**config.mk**
```make
export PLATFORM = asap7
export DESIGN_NAME = barrel_dispatcher
export DESIGN_NICKNAME = d
export VERILOG_FILES = /design/src/rtl/barrel_pkg.sv /design/src/rtl/barrel_lfsr.sv /design/src/rtl/barrel_dispatcher.sv
export SDC_FILE = /design/constraint.sdc
export NUM_CORES = 1
export LEC_CHECK = 0
export BUFFER_PORTS_ARGS = -buffer_cell BUFx2_ASAP7_75t_R
export CAP_MARGIN = 20
export CORE_MARGIN = 1
export CORE_UTILIZATION = 35
export CORNER = WC
export DETAILED_ROUTE_END_ITERATION = 7
export REMOVE_ABC_BUFFERS = 1
export SLEW_MARGIN = 5
export SYNTH_ARGS = -nofsm -noshare
export SYNTH_HDL_FRONTEND = slang
export SYNTH_HIERARCHICAL = 1
export SYNTH_MINIMUM_KEEP_SIZE = 0
export SYNTH_SLANG_ARGS = --single-unit
```
**constraint.sdc**
```tcl
# times in ps, capacitances in fF
create_clock -name clk -period 450 [get_ports clk]
set_input_delay 45 -clock clk [delete_from_list [all_inputs] [get_ports clk]]
set_output_delay 45 -clock clk [all_outputs]
set_load 10 [all_outputs]
```
**src/rtl/barrel_pkg.sv**
```systemverilog
// Shared types and constants for the barrel dispatcher: FSM states, timing defaults
// and the selector LFSR definition.
package barrel_pkg;

    localparam int unsigned SPAWN_DELAY_DEF = 50_000_000;
    localparam int unsigned THROW_TIME_DEF  = 12_500_000;
    localparam int unsigned CNT_W           = 32;
    localparam int unsigned THROWN_W        = 8;
    localparam int unsigned LFSR_W          = 16;

    // Taps 16,14,13,11 of the right-shifting Fibonacci form land on bits 0,2,3,5.
    localparam logic [LFSR_W-1:0] LFSR_SEED = 16'hACE1;
    localparam logic [LFSR_W-1:0] LFSR_TAPS = 16'h002D;

    typedef enum logic [2:0] {
        ST_IDLE,
        ST_WAIT,
        ST_THROW,
        ST_LAUNCH,
        ST_BUSY,
        ST_HALT
    } state_e;

endpackage

```
**src/rtl/barrel_lfsr.sv**
```systemverilog
// Free-running 16-bit Fibonacci LFSR used as the random barrel-type selector.
module barrel_lfsr
    import barrel_pkg::*;
(
    input  logic              clk,
    input  logic              rst,
    output logic [LFSR_W-1:0] state_o
);

    logic [LFSR_W-1:0] state_q;
    logic [LFSR_W-1:0] state_d;

    always_comb begin
        state_d = {^(state_q & LFSR_TAPS), state_q[LFSR_W-1:1]};
    end

    always_ff @(posedge clk) begin
        if (rst) begin
            state_q <= LFSR_SEED;
        end else begin
            state_q <= state_d;
        end
    end

    assign state_o = state_q;

endmodule

```
**src/rtl/barrel_dispatcher.sv**
```systemverilog
// Barrel dispatcher: paces kong throws and issues vertical/horizontal barrel launches.
// Define BARREL_RANDOM_EN to choose the barrel type from an LFSR instead of alternating.
module barrel_dispatcher
    import barrel_pkg::*;
#(
    parameter int unsigned SPAWN_DELAY = SPAWN_DELAY_DEF,
    parameter int unsigned THROW_TIME  = THROW_TIME_DEF
) (
    input  logic                clk,
    input  logic                rst,
    input  logic                game_en,
    input  logic                ver_done,
    input  logic                hor_done,
    input  logic                barrel_hit,
    output logic                ver_barrel,
    output logic                hor_barrel,
    output logic                kong_throw,
    output logic [THROWN_W-1:0] barrels_thrown
);

    state_e              state_q, state_d;
    logic [CNT_W-1:0]    cnt_q, cnt_d;
    logic                sel_q, sel_d;
    logic                kong_q, kong_d;
    logic                ver_q, ver_d;
    logic                hor_q, hor_d;
    logic [THROWN_W-1:0] thrown_q, thrown_d;
    logic                sel_src;

`ifdef BARREL_RANDOM_EN
    logic [LFSR_W-1:0] lfsr_state;

    barrel_lfsr u_lfsr (
        .clk     (clk),
        .rst     (rst),
        .state_o (lfsr_state)
    );

    assign sel_src = lfsr_state[0];
`else
    logic alt_q, alt_d;

    // Alternate after every launch; a finished game restarts on vertical.
    always_comb begin
        alt_d = alt_q;
        if (state_q == ST_LAUNCH) begin
            alt_d = ~alt_q;
        end
        if (state_q == ST_HALT && state_d == ST_IDLE) begin
            alt_d = 1'b1;
        end
    end

    always_ff @(posedge clk) begin
        if (rst) begin
            alt_q <= 1'b1;
        end else begin
            alt_q <= alt_d;
        end
    end

    assign sel_src = alt_q;
`endif

    always_comb begin
        state_d  = state_q;
        cnt_d    = cnt_q;
        sel_d    = sel_q;
        kong_d   = 1'b0;
        ver_d    = 1'b0;
        hor_d    = 1'b0;
        thrown_d = thrown_q;

        unique case (state_q)
            ST_IDLE: begin
                if (game_en) begin
                    state_d = ST_WAIT;
                    cnt_d   = '0;
                end
            end
            ST_WAIT: begin
                if (!game_en) begin
                    state_d = ST_IDLE;
                end else if (cnt_q == CNT_W'(SPAWN_DELAY - 1)) begin
                    state_d = ST_THROW;
                    cnt_d   = '0;
                    sel_d   = sel_src;
                    kong_d  = 1'b1;
                end else begin
                    cnt_d = cnt_q + CNT_W'(1);
                end
            end
            ST_THROW: begin
                if (!game_en) begin
                    state_d = ST_IDLE;
                end else if (cnt_q == CNT_W'(THROW_TIME - 1)) begin
                    state_d = ST_LAUNCH;
                    ver_d   = sel_q;
                    hor_d   = ~sel_q;
                end else begin
                    cnt_d  = cnt_q + CNT_W'(1);
                    kong_d = 1'b1;
                end
            end
            ST_LAUNCH: begin
                state_d = ST_BUSY;
                if (thrown_q != '1) begin
                    thrown_d = thrown_q + THROWN_W'(1);
                end
            end
            ST_BUSY: begin
                if (sel_q ? ver_done : hor_done) begin
                    state_d = game_en ? ST_WAIT : ST_IDLE;
                    cnt_d   = '0;
                end
            end
            ST_HALT: begin
                if (!game_en) begin
                    state_d  = ST_IDLE;
                    thrown_d = '0;
                end
            end
            default: begin
                state_d = ST_IDLE;
            end
        endcase

        // A hit ends the game from anywhere in play and outranks a simultaneous done.
        if (barrel_hit && state_q != ST_IDLE) begin
            state_d = ST_HALT;
            kong_d  = 1'b0;
            ver_d   = 1'b0;
            hor_d   = 1'b0;
            if (state_q == ST_HALT) begin
                thrown_d = thrown_q;
            end
        end
    end

    always_ff @(posedge clk) begin
        if (rst) begin
            state_q  <= ST_IDLE;
            cnt_q    <= '0;
            sel_q    <= 1'b0;
            kong_q   <= 1'b0;
            ver_q    <= 1'b0;
            hor_q    <= 1'b0;
            thrown_q <= '0;
        end else begin
            state_q  <= state_d;
            cnt_q    <= cnt_d;
            sel_q    <= sel_d;
            kong_q   <= kong_d;
            ver_q    <= ver_d;
            hor_q    <= hor_d;
            thrown_q <= thrown_d;
        end
    end

    assign ver_barrel     = ver_q;
    assign hor_barrel     = hor_q;
    assign kong_throw     = kong_q;
    assign barrels_thrown = thrown_q;

endmodule

```
After elaboration in Yosys (flattened, before gate mapping)
Cells that the tools add are included.

word-level totals
  register bits after elaboration = 48
  input port bits = 6
  output and inout bits = 11
  logic and storage cells = 68

cells by class
  add/sub/neg operators = 2
  equal/unequal tests = 14
  multiplexer cells = 28
  bitwise gates (word level) = 5
  reductions and logical operators = 11

operators with widths
  operator                 number
  $mux W32                 6
  $pmux W32 S4             1
  $add A32 B1 Y32 const B  1
  $eq A32 B24 Y1 const B   1
  $eq A32 B26 Y1 const B   1
  $mux W8                  4
  $mux W3                  8
  $pmux W3 S6              1
  $pmux W8 S2              1
  $ne A2 B2 Y1 const B     6
  $add A8 B1 Y8 const B    1
  $ne A8 B8 Y1 const B     1
  $eq A3 B2 Y1 const B     2
  $eq A3 B3 Y1 const B     2
  $logic_not A3 Y1         2
  $mux W1                  6
  $reduce_and A6 Y1        1
  $not A1 Y1               5
  $reduce_or A5 Y1         1
  $reduce_bool A4 Y1       1
  $reduce_or A2 Y1         2
  $eq A3 B1 Y1 const B     1
  $reduce_and A3 Y1        1
  $reduce_bool A3 Y1       1
  other kinds (2)          3

Logic depth before layout (Yosys ltp)
  depth in word-level cells = 8
  mapped depth = 10
  gate-level depth less buffers = 6

Worst setup path before layout
Ideal clock, no wire load.

  path kind = register to register
  start point = register cnt_q[17]
  end point = register cnt_q[31]
  arrival = 443.4 ps
  path slack = -21.6 ps
  cell stages (with the launch flop) = 7
  path buffers = 0
  period minus slack after synthesis = 471.6 ps
  path through = DFFHQNx1 > OR4x1 > OR5x1 > OR4x1 > OR3x1 > XOR2x2 > AND2x2

on the way
  word-level cells in the longest chain between the ends = 4
  elaborated cells on any way between the ends = 10
  those cells by class = add/sub (1); eq/ne (3); mux (5); reduce/logical (1)

ends and longest elaborated chain
  element                                            line                                                                        source
  from (decl)                                        barrel_dispatcher.sv:22                                                     logic [CNT_W-1:0] cnt_q, cnt_d;
  from (signal assigned)                             barrel_dispatcher.sv:151                                                    cnt_q <= cnt_d;
  $add A32 B1 Y32 or $eq A32 B26 Y1 (tied branches)  barrel_dispatcher.sv:90, barrel_dispatcher.sv:101, barrel_dispatcher.sv:84
  $mux W32, on equally long branches                 barrel_dispatcher.sv:96, barrel_dispatcher.sv:84
  $mux W32, on equally long branches                 barrel_dispatcher.sv:94, barrel_dispatcher.sv:82
  $pmux W32 S4                                       barrel_dispatcher.sv:74                                                     unique case (state_q)

Parallel ways exist; a longest one is shown, timed or not. The select of a mux whose other input is x is not followed.
A chain may end at the register's enable or synchronous reset.

Worst setup path after layout
  start point = register cnt_q[4]
  end point = register cnt_q[29]

Same word-level chain as after synthesis.

==> qor.txt <==
Largest net degree at the start of global routing: 17
CTS clk-pin slew, worst paths: 73 ps
Worst vdd ir: 0.00211 V
Initial Utilization: 35.6%
Average size of a mapped cell: 0.127 um2
Post-route ant nets: 0
H-tree lvl count: 2
Share of layout cells above drive strength 1: 42.2%
Cell mode on critical path: OR4x1
Cells after synthesis: 313
Detailed Route WL: 766 um
Clk Latency, worst-skew pair: 91 ps
WP data arrival: 545 ps
Num CTS Buffers: 5
Total number of vias: 2955
CP Max Fanout: 4
Hold EP: state_q[0]
Post-route M2 wirelength: 329 um
Critical Path RT: 541 ps
Post-route DRC: 0
I/O Buffers: 16
Setup TNS Final: -13.9 ps
Crit path capture type: flop
Static Leak: 650 nW
DR WL M3: 381 um
Hold Fails Final Rpt: 0
Rel. slew slack: 73.8%
Source of the worst register-to-register timing path: cnt_q[4]
Post-synth top area share: 35.3%
Sink Count: 48
Final clock skew: 11.3 ps
CTS max path bufs: 2
Fillers: 602
GPL Wtd Cong: 0.526
ANT cells: 0
DR iter-0 viols: 22
Area contributors post-synth: DFFHQNx1 35%, OAI21x1 7.1%, OR3x1 5.3%
#FFs+latches synth: 48
Total power: 0.177 mW
Core Box Area: 111 um2
Commonest non-fill, non-tap cell in the layout: BUFx2
Hold Path Stages: 3
Rows: 39
Max-slew violations: 0
I/O pins: 17
Post-Synthesis Cell Area: 39.7 um2
CTS root buf: BUFx2
Fin crit period: 455 ps
Gr ovfl total: 0
First-pass GRT wire length: 1280 um
Slowest Stage Delay on Critical Path: 105 ps
Vias per cell: 6.40
Failing checks: negative setup slack
DR WL M4: 47 um
Overall routing resource usage: 6.07%
Die height: 12.6 um
DIE AREA: 160 um2
Final worst slack: -4.57 ps
Setup violations, final: 7
Critical path cell sequence: OR5x1, OR3x1, BUFx3, OR4x1, OR4x1, AND3x1
Ys Warns: 32
Cell taking the most area after synthesis: DFFHQNx1
Max Freq: 2200 MHz
Min-Delay Path Class: input pin to flop
Dpl hpwl: 581 um
Wire per inst: 1.66 um
Tcrit/Tclk final: 101%
RR Endpoint: cnt_q[29]
Startpoint Class: flop
Slew @ Worst Pin: 83.7 ps
Most frequent cells in the layout: 79 x BUFx2, 48 x DFFHQNx1, 25 x INVx1, 24 x OAI21x1, 23 x OR3x1
Setup repair after global routing missed its margin: true
FF-to-FF setup slack: -5 ps
Max-Cap Viols: 0
Die Width: 12.6 um
Vias in the first global route: 2833
CTS tree: built
Area added between synthesis and finish: 19.7%
Status: complete, but fails checks
HP Start: rst
Critical path origin: cnt_q[4]
Pwr dens: 3740 nW/um2
FF+latch area: 14.0 um2
CP Class: flop to flop
Final #Nets: 389
Drt first pass iters: 4
Slowest cell on the critical path: OR5x1
Yosys cell types: 30
Reg2reg path depth: 6
Area of the multi-input gates: 22.4 um2
Sequential share of the synthesized area: 35.3%
==> final cells by class <==
type / count / share of cell area (%)
flip-flops and latches: 48 / 29.5
well taps: 78 / 4.79
clock buffers: 7 / 1.63
multi-input cells: 214 / 47.2
repair buffers: 88 / 14.3
clock inverters: 1 / 0.215
inverters: 26 / 2.43
==> worst max path at each step <==
stage | slack, ps | to | cells past startpoint
finish | -5 | cnt_q[29] | 6
global route | -19 | cnt_q[29] | 6
CTS | -8 | cnt_q[28] | 6
detailed placement | -19 | cnt_q[28] | 6
global placement | -14 | cnt_q[28] | 6
floorplan | -101 | cnt_q[28] | 5
==> sequential cells by signal, indices dropped and copies added (netlist names) <==
signal,count
alt_q,1
barrels_thrown,8
cnt_q,32
hor_barrel,1
kong_throw,1
sel_q,1
state_q,3
ver_barrel,1
==> synth_stat cells (all sizes together) <==
| cell type | count |
|---|---|
| OR5 | 7 |
| XOR2 | 9 |
| AO32 | 1 |
| OAI21 | 24 |
| OR2 | 11 |
| NOR3 | 2 |
| DFFHQN | 48 |
| AOI21 | 4 |
| OA21 | 10 |
| INV | 26 |
| AO31 | 1 |
| AND2 | 15 |
| AND3 | 18 |
| OR3 | 24 |
| AND5 | 2 |
| AO22 | 1 |
| NAND2 | 11 |
| AO21 | 12 |
| NOR2 | 15 |
| AOI211 | 4 |
| BUF | 25 |
| OR4 | 18 |
| AND4 | 11 |
| OA211 | 14 |
==> power by group <==
part           leakage, nW  switching, mW  total [mW]  internal (mW)
Clock                 15.0         0.0334      0.0583         0.0249
Sequential             122       0.000722       0.101         0.0998
Combinational          514         0.0100      0.0184        0.00781
Total                  650         0.0442       0.177          0.133
==> through the flow <==
step	worst slack [ps]	instances	instance area, um2	hold WS (ps)	utilization [%]
6_report	-4.57	462	47.5	9.03	42.6
5_1_grt	-18.6	462	47.5	3.98	42.6
4_1_cts	-7.90	454	46.8	4.39	42.0
3_5_place_dp	-19.0	436	45.0	93.5	40.4
3_3_place_gp	-14.5	436	45.0	91.8	40.4
2_1_floorplan	-101	288	37.5	38.0	-
==> metal layers <==
layer  global-route usage [%]  share of wire [%]  vias to the layer above
M7                          0                  0                        -
M1                          -                  -                     1248
M2                       13.9                 43                     1605
M5                       1.22                1.2                        0
M4                       2.27                6.1                        9
M3                       12.1                 50                       93
M6                          0                  0                        0
==> critical path: cells and delay by family, from the launching register on <==
kind,cells,cell delay (ps)
AND/OR/NAND/NOR,5,327
buffers and inverters,1,30
flip-flops,1,95
==> what timing repair did <==
| item | CTS | global route |
|---|---|---|
| endpoints found under the setup margin | 12 | 25 |
| endpoints found under the hold margin | 4 | 3 |
| pin swaps | 14 | 21 |
| resized for setup | 7 | 5 |
| setup buffers | 7 | 7 |
| hold buffers | 3 | 2 |
==> cells by family after synthesis <==
family / Yosys count / share of synthesized area [%]
AND/OR/NAND/NOR: 134 / 32.0
AO/OA/AOI/OAI: 71 / 20.6
flip-flops: 48 / 35.3
XOR/XNOR: 9 / 3.64
buffers and inverters: 51 / 8.46
Power figures use the tool's default switching activity.
